File: config.mk
export PLATFORM = asap7
export DESIGN_NAME = trap_ctrl
export DESIGN_NICKNAME = d
export VERILOG_FILES = /design/src/rtl/trap_ctrl_pkg.sv /design/src/rtl/trap_intr_arb.sv /design/src/rtl/trap_ctrl.sv
export SDC_FILE = /design/constraint.sdc
export NUM_CORES = 1
export LEC_CHECK = 0
export BUFFER_PORTS_ARGS = -buffer_cell BUFx2_ASAP7_75t_R
export CORE_MARGIN = 1.2
export CORE_UTILIZATION = 46
export CORNER = TC
export DETAILED_ROUTE_END_ITERATION = 7
export MAX_ROUTING_LAYER = M5
export PLACE_DENSITY = 0.91
export SETUP_SLACK_MARGIN = 15.0
export SLEW_MARGIN = 20
export SYNTH_ARGS = -nofsm -noshare
export SYNTH_HDL_FRONTEND = slang
export SYNTH_SLANG_ARGS = --single-unit
File: constraint.sdc
# times in ps, capacitances in fF
create_clock -name clk_i -period 420 [get_ports clk_i]
set_clock_uncertainty 10 [all_clocks]
set_input_delay 0 -clock clk_i [delete_from_list [all_inputs] [get_ports clk_i]]
set_output_delay 0 -clock clk_i [all_outputs]
set_load 2 [all_outputs]
File: src/rtl/trap_ctrl_pkg.sv
// Shared types and constants for the machine-mode trap controller.
// Interrupt priority order, CSR addresses and mstatus field positions.
package trap_ctrl_pkg;

   localparam int RV_XLEN = 32;

   typedef enum logic [1:0] {
      PRIV_LVL_U = 2'b00,
      PRIV_LVL_M = 2'b11
   } priv_lvl_t;

   typedef enum logic [1:0] {
      IDLE,
      FLUSH,
      REDIRECT
   } trap_state_t;

   typedef enum logic [3:0] {
      IRQ_U_SW    = 4'd0,
      IRQ_S_SW    = 4'd1,
      IRQ_M_SW    = 4'd3,
      IRQ_U_TIMER = 4'd4,
      IRQ_S_TIMER = 4'd5,
      IRQ_M_TIMER = 4'd7,
      IRQ_U_EXT   = 4'd8,
      IRQ_S_EXT   = 4'd9,
      IRQ_M_EXT   = 4'd11
   } ex_cause_t;

   localparam int N_IRQ = 9;

   // Highest priority first.
   localparam ex_cause_t IRQ_PRIO [N_IRQ] = '{
      IRQ_M_EXT, IRQ_M_SW, IRQ_M_TIMER,
      IRQ_S_EXT, IRQ_S_SW, IRQ_S_TIMER,
      IRQ_U_EXT, IRQ_U_SW, IRQ_U_TIMER
   };

   localparam logic [11:0] CSR_MSTATUS = 12'h300;
   localparam logic [11:0] CSR_MEPC    = 12'h341;
   localparam logic [11:0] CSR_MCAUSE  = 12'h342;
   localparam logic [11:0] CSR_MTVAL   = 12'h343;

   localparam int MSTATUS_MIE    = 3;
   localparam int MSTATUS_MPIE   = 7;
   localparam int MSTATUS_MPP_LO = 11;
   localparam int MSTATUS_MPP_HI = 12;

   function automatic logic priv_legal(input logic [1:0] p);
      return (p == PRIV_LVL_U) || (p == PRIV_LVL_M);
   endfunction

endpackage

File: src/rtl/trap_intr_arb.sv
// Fixed-priority interrupt selector with global-enable qualifier.
// Picks the highest-priority pending+enabled line from the priority table.
module trap_intr_arb
   import trap_ctrl_pkg::*;
(
   input  logic        [11:0] pend,
   input  logic               gate_en,
   output logic               take,
   output ex_cause_t          cause,
   output logic        [3:0]  code
);

   logic      hit;
   ex_cause_t sel;

   // Walk lowest to highest so the last match is the winner.
   always_comb begin
      hit = 1'b0;
      sel = IRQ_U_SW;
      for (int i = N_IRQ - 1; i >= 0; i--) begin
         if (pend[IRQ_PRIO[i]]) begin
            hit = 1'b1;
            sel = IRQ_PRIO[i];
         end
      end
   end

   assign take  = hit & gate_en;
   assign cause = sel;
   assign code  = sel;

endmodule

File: src/rtl/trap_ctrl.sv
// Machine-mode trap controller at the commit boundary.
// Owns trap CSRs and sequences flush then redirect for traps and mret.
module trap_ctrl
   import trap_ctrl_pkg::*;
#(
   parameter int        XLEN       = RV_XLEN,
   parameter priv_lvl_t RESET_PRIV = PRIV_LVL_M
) (
   input  logic            clk_i,
   input  logic            rst_i,
   input  logic            ex_valid_i,
   input  logic [XLEN-1:0] ex_cause_i,
   input  logic [XLEN-1:0] ex_tval_i,
   input  logic [XLEN-1:0] commit_pc_i,
   input  logic            mret_i,
   input  logic [XLEN-1:0] mip_i,
   input  logic [XLEN-1:0] mie_i,
   input  logic [XLEN-1:0] mtvec_i,
   input  logic            csr_we_i,
   input  logic [11:0]     csr_addr_i,
   input  logic [XLEN-1:0] csr_wdata_i,
   output logic            flush_o,
   input  logic            flush_ack_i,
   output logic            redirect_valid_o,
   output logic [XLEN-1:0] redirect_pc_o,
   input  logic            redirect_ready_i,
   output logic            busy_o,
   output logic [1:0]      priv_o,
   output logic            mstatus_mie_o,
   output logic            mstatus_mpie_o,
   output logic [1:0]      mstatus_mpp_o,
   output logic [XLEN-1:0] mepc_o,
   output logic [XLEN-1:0] mcause_o,
   output logic [XLEN-1:0] mtval_o
);

   trap_state_t     state_q, state_d;
   priv_lvl_t       priv_q, mpp_q;
   logic            mie_q, mpie_q;
   logic [XLEN-1:0] mepc_q, mcause_q, mtval_q;
   logic [XLEN-1:0] tgt_q;

   logic [XLEN-1:0] pend_all;
   logic            irq_take;
   ex_cause_t       irq_cause;
   logic [3:0]      irq_code;
   logic            do_trap, do_mret, do_csr;
   logic [XLEN-1:0] trap_base, trap_tgt;
   logic [XLEN-1:0] irq_mcause;
   logic            unused_ok;

   assign pend_all = mip_i & mie_i;

   trap_intr_arb u_arb (
      .pend    (pend_all[11:0]),
      .gate_en ((priv_q == PRIV_LVL_U) | mie_q),
      .take    (irq_take),
      .cause   (irq_cause),
      .code    (irq_code)
   );

   assign unused_ok = ^{pend_all[XLEN-1:12], irq_cause};

   assign trap_base  = {mtvec_i[XLEN-1:2], 2'b00};
   assign irq_mcause = {1'b1, {(XLEN-5){1'b0}}, irq_code};

   // Vectored mode only offsets asynchronous causes.
   always_comb begin
      trap_tgt = trap_base;
      if (irq_take && mtvec_i[1:0] == 2'b01)
         trap_tgt = trap_base
                  + {{(XLEN-6){1'b0}}, irq_code, 2'b00};
   end

   always_comb begin
      state_d          = state_q;
      flush_o          = 1'b0;
      redirect_valid_o = 1'b0;
      busy_o           = 1'b0;
      do_trap          = 1'b0;
      do_mret          = 1'b0;
      do_csr           = 1'b0;
      unique case (state_q)
         IDLE: begin
            if (irq_take || ex_valid_i) begin
               do_trap = 1'b1;
               state_d = FLUSH;
            end else if (mret_i) begin
               do_mret = 1'b1;
               state_d = FLUSH;
            end else begin
               do_csr = csr_we_i;
            end
         end
         FLUSH: begin
            flush_o = 1'b1;
            busy_o  = 1'b1;
            if (flush_ack_i) state_d = REDIRECT;
         end
         REDIRECT: begin
            redirect_valid_o = 1'b1;
            busy_o           = 1'b1;
            if (redirect_ready_i) state_d = IDLE;
         end
         default: state_d = IDLE;
      endcase
   end

   always_ff @(posedge clk_i) begin
      if (rst_i) begin
         state_q  <= IDLE;
         priv_q   <= RESET_PRIV;
         mie_q    <= 1'b0;
         mpie_q   <= 1'b0;
         mpp_q    <= PRIV_LVL_M;
         mepc_q   <= '0;
         mcause_q <= '0;
         mtval_q  <= '0;
         tgt_q    <= '0;
      end else begin
         state_q <= state_d;
         if (do_trap) begin
            mepc_q   <= {commit_pc_i[XLEN-1:2], 2'b00};
            mcause_q <= irq_take ? irq_mcause : ex_cause_i;
            mtval_q  <= irq_take ? '0 : ex_tval_i;
            mpie_q   <= mie_q;
            mie_q    <= 1'b0;
            mpp_q    <= priv_q;
            priv_q   <= PRIV_LVL_M;
            tgt_q    <= trap_tgt;
         end else if (do_mret) begin
            mie_q  <= mpie_q;
            mpie_q <= 1'b1;
            priv_q <= mpp_q;
            mpp_q  <= PRIV_LVL_U;
            tgt_q  <= mepc_q;
         end else if (do_csr) begin
            unique case (1'b1)
               csr_addr_i == CSR_MSTATUS: begin
                  mie_q  <= csr_wdata_i[MSTATUS_MIE];
                  mpie_q <= csr_wdata_i[MSTATUS_MPIE];
                  if (priv_legal(csr_wdata_i[MSTATUS_MPP_HI:MSTATUS_MPP_LO]))
                     mpp_q <= priv_lvl_t'(
                        csr_wdata_i[MSTATUS_MPP_HI:MSTATUS_MPP_LO]);
               end
               csr_addr_i == CSR_MEPC:
                  mepc_q <= {csr_wdata_i[XLEN-1:2], 2'b00};
               csr_addr_i == CSR_MCAUSE: mcause_q <= csr_wdata_i;
               csr_addr_i == CSR_MTVAL:  mtval_q  <= csr_wdata_i;
               default: ;
            endcase
         end
      end
   end

   assign redirect_pc_o  = tgt_q;
   assign priv_o         = priv_q;
   assign mstatus_mie_o  = mie_q;
   assign mstatus_mpie_o = mpie_q;
   assign mstatus_mpp_o  = mpp_q;
   assign mepc_o         = mepc_q;
   assign mcause_o       = mcause_q;
   assign mtval_o        = mtval_q;

endmodule

; ---- Word level (Yosys, flattened, before mapping)
; Index checks and enable logic that the tools add are counted.
[op_classes]
n_addsub = 1
mul = 0
div_mod_pow = 0
n_lt_le_gt_ge = 0
n_eq_ne = 12
n_shift = 0
muxes = 63
n_bitwise = 3
reduce_logical = 25
[ops]
columns = operator, count
row1 = two-way mux 32 bit, 17
row2 = == test 12 x 10 -> 1 bit (second input constant), 4
row3 = adder 32 x 6 -> 32 bit, 1
row4 = two-way mux 4 bit, 7
row5 = two-way mux 1 bit, 27
row6 = two-way mux 2 bit, 9
row7 = AND reduction 3 bit, 5
row8 = nonzero test 2 bit, 7
row9 = AND 12 bit, 1
row10 = nonzero test 3 bit, 3
row11 = zero test 2 bit, 3
row12 = two-way mux 3 bit, 2
row13 = inequality test 2 bit (second input constant), 3
row14 = case mux 2 bit (3 select lines), 1
row15 = == test 2 x 1 -> 1 bit (second input constant), 2
row16 = == test 2 bit (second input constant), 2
row17 = AND reduction 2 bit, 2
row18 = OR reduction 2 bit, 2
row19 = inequality test 3 bit (second input constant), 1
row20 = logical OR 1 bit, 2
row21 = AND 1 bit, 1
row22 = logical AND 1 bit, 1
row23 = bitwise OR 1 bit, 1
[totals]
regBits = 134
latchBits = 0
ramBits = 0
rom_bits = 0
inputBits = 243
out_inout_bits = 137
elab_cells = 113
mem_count = 0

; ---- Depth between registers and ports, before layout
; Gate-level depths: netlist of run 1.
[logic_depth]
depth_word = 17
ltp_mapped = 14
mapped_depth_nobuf = 12

; ---- Cells and area by module
; From an unflattened synthesis of run 1, not the netlist that was laid out.
[hier_totals]
hier_cells = 1087
area_unflattened_um2 = 123.318
[by_module_without_submodules]
columns = module, n_inst, cells_per_inst, area_each_um2, seq_area_each_um2
row1 = trap_ctrl, 1, 1067, 121.641, 38.491
row2 = trap_intr_arb, 1, 20, 1.677, 0.000

; ---- Worst setup path after synthesis of run 1
; Ideal clock, no wire load.
[synth_path]
path_kind = input to register
startpoint = input port mie_i[11]
endpoint = register tgt_q[29] (netlist: redirect_pc_o[29])
arrival_ps = 379.4
setup_slack_ps = 10.2
stages = 14
n_path_buf = 2
path_cell_list = AO222x2 OR2x2 NAND2x1 FAx1 INVx1 FAx1 BUFx2 AO221x1 AO21x1 AND4x1 BUFx2 AND3x1 AND5x1 AO221x1
[synth_between]
elab_chain_len = 7
elab_cells_between_ends = 14
classes_between = add/sub (1) / mux (8) / bitwise (2) / reduce/logical (3)
[synth_lines]
columns = item, line_no
row1 = "start, declared", trap_ctrl.sv:17  ; input logic [XLEN-1:0] mie_i,
row2 = AND 12 bit *, trap_ctrl.sv:52  ; assign pend_all = mip_i & mie_i;
row3 = branches (longest 6 deep; another with adder 32 x 6 -> 32 bit), -
row4 = "end signal, assigned", trap_ctrl.sv:130  ; tgt_q <= trap_tgt;
row5 = "end signal, assigned", trap_ctrl.sv:136  ; tgt_q <= mepc_q;
row6 = "end, declared", trap_ctrl.sv:41  ; logic [XLEN-1:0] tgt_q;
; Mark *: on every way between the ends.
; A chain may end at the register's enable or synchronous reset.

; ---- Final worst setup path of run 1
[layout_path]
startpoint = register state_q[0]
endpoint = register mtval_q[8] (netlist: mtval_o[8])
[layout_between]
elab_chain_len = 4
elab_cells_between_ends = 9
classes_between = eq/ne (1) / mux (4) / reduce/logical (4)
[layout_lines]
columns = item, line_no
row1 = "start, declared", trap_ctrl.sv:37  ; trap_state_t state_q, state_d;
row2 = "start signal, assigned", trap_ctrl.sv:121  ; state_q <= state_d;
row3 = zero test 2 bit *, trap_ctrl.sv:83  ; unique case (state_q)
row4 = two-way mux 1 bit, trap_ctrl.sv:83
row5 = inequality test 2 bit (no source line) or nonzero test 2 bit (tied branches), -
row6 = AND reduction 3 bit (no source line), -
row7 = "end signal, assigned", trap_ctrl.sv:125  ; mtval_q <= irq_take ? '0 : ex_tval_i;
row8 = "end signal, assigned", trap_ctrl.sv:149  ; csr_addr_i == CSR_MTVAL: mtval_q <= csr_wdata_i;
row9 = "end, declared", trap_ctrl.sv:40  ; logic [XLEN-1:0] mepc_q, mcause_q, mtval_q;
; Mark *: on every way between the ends. The rest lies on a longest branch, timed or not.

==> results.yml, run 1 <==
timing:
  finalCritPeriodShare_pct: 96.7
  fin_crit_ps: 406
  finalHoldViolCount: 1
  fmax_mhz: 2460
  tightest_slew_ps: 153
  grt_setup_unrepaired: "false"
  setup_viol: 0
  report.final.slew_viol_count: 0
  setup_ws_ps: 13.7
  max-slew-margin-rel_pct: 52.3
  holdWs_ps: -0.660
grt:
  grt-ovfl-total: 0
  track_usage_pct: 19.4
  grt_pass1_vias: 12200
  grt_max_degree: 89
  grt_pass1_wl_mm: 6.61
critical_path:
  start_kind: "flip-flop"
  cp-end-kind: "flip-flop"
  critPathKind: "flip-flop to flip-flop"
  crit_arrival_ps: 476
  path_max_fanout: 88
  required_ps: 490
  rr_worst_depth: 9
clock_network:
  clk_latency_ps: 87
  root_buffer: "BUFx4"
  cts.sinks: 132
  htreeDepth: 4
  clk_pin_slew_worst_paths_ps: 20
  cts_made_buffers: 17
  cts_max_path_buffers: 2
  cts_tree: "built"
synthesis:
  avgSynthCellArea_um2: 0.120
  ys_seq_area_share_pct: 31.8
  synth-warning-count: 1
  ys_ff_latch: 132
  synth.distinct_cells: 36
  syn_inst: 1011
  synth_area_um2: 121
power_and_ir_drop:
  peakVddDrop_uv: 3900
  power_density_nw_per_um2: 6990
  p_leak_nw: 179
floorplan:
  row_count: 59
  start_util_pct: 47.0
  core_area_um2: 257
  die_x_um: 18.6
  die_y_um: 18.6
  die_area_um2: 346
  pin_count: 380
drt:
  vias: 15000
  drc: 0
  ant_nets: 0
  m2Wirelength_mm: 1.45
  wl_mm: 5.25
  wire_per_inst_um: 2.61
  wl_m3_mm: 2.56
  initialDrtViolationCount: 445
  via_per_inst: 7.47
  wl_m4_um: 894
  firstDrtPassIters: 4
run_status:
  violations: "negative hold slack"
  outcome: "finished, violations left"
placement:
  gp_congestion: 0.660
  pre_cts_slack_ps: -18.8
  placedCellCount: 1414
  portBuffers: 327
  dp_hpwl_mm: 2.92
hold_path:
  hold_path_depth: 7
  hold_path.class: "input port to flip-flop"
finish:
  antenna_cells: 0
  syn2layout_area_growth_pct: 60.3
  fillers: 947
  drive_above_1_share_pct: 64.7
  fin_nets: 2124
  final_cells: 2010
flow_run:
  drv_cap: 0
worst max-delay path, stage by stage (launching register included):
cell	delay, ps
DFFHQNx1	65
AND2x2	31
OA31x2	44
NAND2x1	20
BUFx8	42
OA211x2	67
AO221x1	34
BUFx2	22
AND2x2	20
BUFx2	20
sequential cells by signal, summed over array words and instances, names as in the netlist:
name and cells:
mcause_o 32, mtval_o 32, mepc_o 30, redirect_pc_o 30
mstatus_mpp_o 2, priv_o 2, state_q 2, mstatus_mie_o 1
mstatus_mpie_o 1
cell type report:
class | count | area [um^2] | area share (%)
timing repair buffer | 931 | 69.0 | 35.6
tie | 4 | 0.175 | 0.0903
multi-input combinational | 640 | 69.4 | 35.8
clock inverter | 12 | 2.13 | 1.10
inverter | 153 | 6.72 | 3.47
clock buffer | 20 | 4.36 | 2.25
tap | 118 | 3.44 | 1.78
sequential | 132 | 38.5 | 19.9
cell usage in the layout, fill, tap and decap left out, types with 18 or more instances in the layout:
master and count:
NAND2x1 51, OA211x2 104, AND4x1 55, AO221x1 45, AO21x1 91, DFFHQNx1 132, OR3x1 18, AND2x2 70
BUFx2 887, OR2x2 36, INVx1 151, AND3x1 31, BUFx3 37
where the power goes:
part	internal (mW)	leakage [nW]	switching, mW
Clock	0.237	8.21	0.193
Sequential	0.426	29.7	0.0209
Combinational	0.254	141	0.222
Total	0.917	179	0.437
path summary, 6_finish.rpt:
check                        start                 to  slack, ps
setup / recovery        state_q[0]         mtval_o[8]         14
hold / removal         mtvec_i[19]  redirect_pc_o[20]       -0.7
setup reg to reg        state_q[0]         mtval_o[8]         14
hold reg to reg   mstatus_mpp_o[0]   mstatus_mpp_o[0]         62
stage by stage:
stage          cell area, um^2  power (mW)  setup TNS [ps]  util [%]  hold WS (ps)
3_3_place_gp               146       0.794           -11.7      56.8          18.5
6_report                   194        1.35               0      75.3        -0.660
5_1_grt                    194        1.38               0      75.3         -1.91
2_1_floorplan              121       0.685               0         -        -0.466
3_5_place_dp               146       0.798           -53.8      56.8          19.2
4_1_cts                    174        1.27               0      67.5         -45.3
metal layers:
metal | up-vias | share of wire (%) | GRT usage, %
M3 | 1855 | 49 | 30.3
M1 | 5342 | - | -
M5 | 0 | 6.5 | 4.66
M2 | 7476 | 28 | 32.1
M7 | - | 0 | -
M6 | 0 | 0 | -
M4 | 342 | 17 | 5.74
synth_stat cells (all sizes together):
master / n / area [um^2]
AO211: 2 / 0.467
XOR2: 6 / 0.962
AOI21: 14 / 1.63
NAND2: 51 / 4.46
FA: 2 / 0.408
AO21: 91 / 7.96
AND5: 11 / 1.28
AO22: 9 / 1.18
AND3: 32 / 2.80
AO221: 45 / 6.56
OA22: 5 / 0.729
OA211: 104 / 12.1
DFFHQN: 132 / 38.5
OR2: 36 / 3.15
AOI221: 1 / 0.204
OA31: 7 / 1.53
AO32: 4 / 0.467
BUF: 85 / 6.27
OA21: 16 / 1.63
AOI22: 3 / 0.437
AO222: 5 / 0.875
OR3: 18 / 1.57
TIELO: 1 / 0.0437
AOI211: 11 / 1.92
AO33: 2 / 0.292
NAND3: 4 / 0.642
AND2: 70 / 6.12
NOR3: 8 / 1.28
OR4: 3 / 0.306
OAI22: 1 / 0.146
NOR2: 14 / 1.22
INV: 153 / 6.69
XNOR2: 5 / 0.802
OR5: 5 / 0.583
AND4: 55 / 5.61
what timing repair did:
item                                   CTS  global route
setup endpoints to repair                0            17
setup buffers                            0             4
hold buffers                           290           270
endpoints found under the hold margin  132           107
gates resized for setup                  0             2
logic make-up after synthesis:
group / Yosys count / share of synthesized area [%]
buf+inv: 238 / 10.7
compound gates: 320 / 31.6
xor+xnor: 11 / 1.46
other cells: 1 / 0.0362
simple gates: 307 / 24.0
flops: 132 / 31.8
fa+ha+maj: 2 / 0.338
Note: power is estimated with default switching activity, not from simulation.
==> run 2, diff against run 1 <==
--- a/config.mk
+++ b/config.mk
@@ -7,11 +7,11 @@
 export LEC_CHECK = 0
 export BUFFER_PORTS_ARGS = -buffer_cell BUFx2_ASAP7_75t_R
 export CORE_MARGIN = 1.2
-export CORE_UTILIZATION = 46
+export CORE_UTILIZATION = 44
 export CORNER = TC
 export DETAILED_ROUTE_END_ITERATION = 7
 export MAX_ROUTING_LAYER = M5
-export PLACE_DENSITY = 0.91
+export PLACE_DENSITY = 0.88
 export SETUP_SLACK_MARGIN = 15.0
 export SLEW_MARGIN = 20
 export SYNTH_ARGS = -nofsm -noshare
==> results.yml, run 2 (synthesized netlist as in run 1, its figures left out) <==
drt:
  firstDrtPassIters: 6
  m2Wirelength_mm: 1.51
  wl_mm: 5.16
  wl_m3_mm: 2.58
  vias: 14900
  drc: 0
  wl_m4_um: 755
  top_layer: "M5"
  ant_nets: 0
  wire_per_inst_um: 2.56
  initialDrtViolationCount: 425
  via_per_inst: 7.39
timing:
  finalHoldViolCount: 0
  fin_crit_ps: 451
  report.final.slew_viol_count: 0
  finalCritPeriodShare_pct: 107
  max-slew-margin-rel_pct: 38.5
  setup_viol: 21
  holdWs_ps: 2.09
  tightest_slew_ps: 197
  setup_ws_ps: -31.2
  fmax_mhz: 2220
finish:
  fin_nets: 2130
  antenna_cells: 0
  final_core_util_pct: 72.4
  layout_commonest_cell: "BUFx2"
  drive_above_1_share_pct: 64.8
  multi_input_area_um2: 69.4
  syn2layout_area_growth_pct: 60.2
  fillers: 1049
  final-seq-area_um2: 38.5
  final_cell_mix: "897 x BUFx2, 151 x INVx1, 132 x DFFHQNx1, 104 x OA211x2, 91 x AO21x1"
grt:
  grt_pass1_wl_mm: 6.47
  track_usage_pct: 18.2
  grt-ovfl-total: 0
  grt_pass1_vias: 12100
  grt_max_degree: 96
clock_network:
  cts_tree: "built"
  cts_max_path_buffers: 2
  htreeDepth: 4
  cts_made_buffers: 17
  cts_setup_buffers: 0
  clk_pin_slew_worst_paths_ps: 18
  clk_latency_ps: 84
  root_buffer: "BUFx4"
  cts.sinks: 132
critical_path:
  rr_worst_depth: 9
  r2r-end: "mtval_o[9]"
  critPathLaunch: "state_q[1]"
  path_cells: "AND2x2, OA31x2, NAND2x1, BUFx10, OA211x2, AO221x1, BUFx2, AND2x2, BUFx2"
  start_kind: "flip-flop"
  required_ps: 488
  critPathKind: "flip-flop to flip-flop"
  cp_slowest_stage_delay_ps: 90
  cp-end-kind: "flip-flop"
  r2r_setup_slack_ps: -31
  r2r_start: "state_q[1]"
  crit_slowest_cell: "OA211x2"
  path_max_fanout: 95
  crit_arrival_ps: 519
  crit_end: "mtval_o[9]"
floorplan:
  die_area_um2: 360
  start_util_pct: 45.2
  core_area_um2: 268
  die_y_um: 19.0
  pin_count: 380
  row_count: 60
  die_x_um: 19.0
run_status:
  violations: "negative setup slack"
  outcome: "finished, violations left"
placement:
  portBuffers: 327
  gp_congestion: 0.627
  dp_hpwl_mm: 2.97
hold_path:
  hold_path.class: "input port to flip-flop"
power_and_ir_drop:
  power_density_nw_per_um2: 7130
  peakVddDrop_uv: 5510
  p_leak_nw: 181
  power_mw: 1.38
flow_run:
  drv_cap: 0
==> run 2: cell types whose count changed in the layout (fill, tap and decap cells not counted), sizes merged <==
cell     change
BUF          +9
INV          -1
CKINVDC      -4
==> run 2: routing by layer <==
| metal | vias up | GRT usage, % |
|---|---|---|
| M6 | 0 | - |
| M3 | 1723 | 28.7 |
| M1 | 5352 | - |
| M5 | 0 | 4.53 |
| M7 | - | - |
| M4 | 299 | 4.46 |
| M2 | 7533 | 30.3 |
==> run 2: critical path, delay by kind of cell, from the launching register on <==
kind	cells	cell delay, ps
flops	1	69
simple gates	3	67
compound gates	3	166
buf+inv	3	74
==> run 2: area by class of cell <==
type | instances | area share (%)
Inverter | 153 | 3.47
Tie cell | 4 | 0.0903
Clock inverter | 7 | 0.316
Clock buffer | 23 | 2.81
Timing Repair Buffer | 937 | 35.8
Multi-Input combinational cell | 640 | 35.8
Sequential cell | 132 | 19.9
Tap cell | 120 | 1.81
==> run 2: metrics by stage <==
stage | instances | setup slack, ps | cell area, um^2 | TNS, ps
4_1_cts | 1736 | 36.2 | 173 | 0
5_1_grt | 2016 | -41.4 | 194 | -737
6_report | 2016 | -31.2 | 194 | -443
3_3_place_gp | 1416 | -0.422 | 146 | -0.422
2_1_floorplan | 1014 | 19.7 | 121 | 0
3_5_place_dp | 1416 | -6.77 | 146 | -9.67
==> run 2: timing repair <==
action,4_1_cts,5_1_grt
resized for setup,0,1
hold buffers,290,280
endpoints found under the hold margin,132,89
setup endpoints to repair,0,30
==> run 2: power by group <==
| group | switching (mW) | internal [mW] |
|---|---|---|
| combinational | 0.220 | 0.256 |
| clock | 0.174 | 0.283 |
| sequential | 0.0208 | 0.427 |
| total | 0.416 | 0.966 |
==> run 2: how the worst min path moves through the flow <==
stage	from	endpoint	slack, ps	cells past startpoint
final	mtvec_i[19]	redirect_pc_o[20]	2	7
after CTS	ex_cause_i[29]	mcause_o[29]	-44	3
after global routing	mtvec_i[9]	redirect_pc_o[9]	3	7
after floorplan	mtvec_i[9]	redirect_pc_o[9]	-0.5	2
after detailed placement	flush_ack_i	state_q[0]	19	3
after global placement	ex_cause_i[12]	mcause_o[12]	18	3
==> run 3, diff against run 2 <==
--- a/config.mk
+++ b/config.mk
@@ -11,7 +11,7 @@
 export CORNER = TC
 export DETAILED_ROUTE_END_ITERATION = 7
 export MAX_ROUTING_LAYER = M5
-export PLACE_DENSITY = 0.88
+export PLACE_DENSITY = 0.85
 export SETUP_SLACK_MARGIN = 15.0
 export SLEW_MARGIN = 20
 export SYNTH_ARGS = -nofsm -noshare
==> results.yml, run 3 (synthesized netlist as in run 1, its figures left out) <==
run_status:
  outcome: "complete, no violations"
drt:
  wl_m3_mm: 2.49
  m2Wirelength_mm: 1.56
  firstDrtPassIters: 5
  ant_nets: 0
  drc: 0
  initialDrtViolationCount: 418
  via_per_inst: 7.35
  wl_mm: 5.08
  vias: 14800
  wire_per_inst_um: 2.52
  wl_m4_um: 729
grt:
  grt_max_degree: 83
  grt_pass1_vias: 12000
  grt_pass1_wl_mm: 6.49
  grt-ovfl-total: 0
  track_usage_pct: 18.3
critical_path:
  required_ps: 489
  start_kind: "flip-flop"
  cp-end-kind: "flip-flop"
  crit_arrival_ps: 476
  critPathKind: "flip-flop to flip-flop"
  path_max_fanout: 68
power_and_ir_drop:
  p_sw_share_pct: 30.7
  p_int_uw: 957
  seq_power_share_pct: 32.4
  p_leak_nw: 182
  peakVddDrop_uv: 5210
  switchingPower_uw: 424
  comb_power_share_pct: 34.7
  power_mw: 1.38
  p_clk_share_pct: 33.0
  power_density_nw_per_um2: 7100
timing:
  grt_setup_unrepaired: "false"
  report.final.slew_viol_count: 0
  finalHoldViolCount: 0
  setup_ws_ps: 12.5
  holdWs_ps: 1.27
  tightest_slew_ps: 207
  setup_viol: 0
  fmax_mhz: 2450
  finalCritPeriodShare_pct: 97.0
  fin_tns_setup_ps: 0
  max-slew-margin-rel_pct: 35.4
  fin_crit_ps: 407
finish:
  syn2layout_area_growth_pct: 60.9
  antenna_cells: 0
  layout_commonest_cell: "BUFx2"
  fin_nets: 2129
  fillers: 1054
  final-seq-area_um2: 38.5
  final_cell_mix: "889 x BUFx2, 151 x INVx1, 132 x DFFHQNx1, 104 x OA211x2, 91 x AO21x1"
  drive_above_1_share_pct: 64.8
  final_cells: 2017
  multi_input_area_um2: 69.5
placement:
  portBuffers: 327
  gp_congestion: 0.627
  dp_hpwl_mm: 2.96
  placedCellCount: 1416
  pre_cts_slack_ps: -5.08
clock_network:
  cts_max_path_buffers: 2
  root_buffer: "BUFx4"
  cts.sinks: 132
  htreeDepth: 4
  clk_latency_ps: 84
  cts_tree: "built"
  cts_made_buffers: 17
  clk_pin_slew_worst_paths_ps: 17
floorplan:
  die_x_um: 19.0
  die_area_um2: 360
  die_y_um: 19.0
  start_util_pct: 45.2
  pin_count: 380
  core_area_um2: 268
  row_count: 60
flow_run:
  drv_cap: 0
hold_path:
  hold_path.class: "input port to flip-flop"
==> run 3: final timing paths <==
path	cells past startpoint	slack, ps	end	startpoint
worst max-delay path	9	13	mtval_o[28]	priv_o[0]
worst min-delay path	7	1	redirect_pc_o[20]	mtvec_i[19]
worst max register to register	9	13	mtval_o[28]	priv_o[0]
worst min register to register	2	65	redirect_pc_o[27]	redirect_pc_o[27]
==> run 3: layer usage <==
| metal | share of wire, % | track usage [%] | vias to the layer above |
|---|---|---|---|
| M5 | 6.0 | 4.90 | 0 |
| M6 | 0 | - | 0 |
| M2 | 31 | 31.1 | 7547 |
| M4 | 14 | 4.49 | 290 |
| M3 | 49 | 28.1 | 1634 |
| M1 | - | - | 5352 |
| M7 | 0 | - | - |
==> run 3: metrics by stage <==
step	utilization (%)	area, um^2
floorplan	-	121
global placement	54.7	146
detailed placement	54.7	146
CTS	64.9	174
global route	72.6	194
finish	72.6	194
==> run 3: timing repair <==
| action | in CTS | in global routing |
|---|---|---|
| resized for setup | 0 | 7 |
| setup buffers | 0 | 8 |
| hold endpoints to repair | 132 | 98 |
| hold buffers | 290 | 271 |
| endpoints found under the setup margin | 0 | 47 |
==> run 3: area by class of cell <==
class	count	share of cell area (%)
Timing Repair Buffer	936	35.9
Multi-Input combinational cell	640	35.8
Sequential cell	132	19.8
Inverter	153	3.46
Clock buffer	23	2.65
Tap cell	120	1.80
Clock inverter	9	0.570
Tie cell	4	0.0900
==> run 3: worst max-delay path: stages, from the launching register on <==
cell	delay [ps]
DFFHQNx1	61
AND2x4	28
OA31x2	40
NAND2x1	22
BUFx10	36
OA211x2	72
AO221x1	37
BUFx2	22
AND2x2	18
BUFx2	20
==> run 3: power groups by stage <==
| stage | Clock (mW) | Sequential, mW | Combinational, mW |
|---|---|---|---|
| 6_report | 0.456 | 0.447 | 0.479 |
| 5_1_grt | 0.466 | 0.448 | 0.494 |
| 4_1_cts | 0.451 | 0.446 | 0.404 |
| 3_5_place_dp | 0 | 0.457 | 0.343 |
| 3_3_place_gp | 0 | 0.457 | 0.340 |
| 2_1_floorplan | 0 | 0.454 | 0.232 |
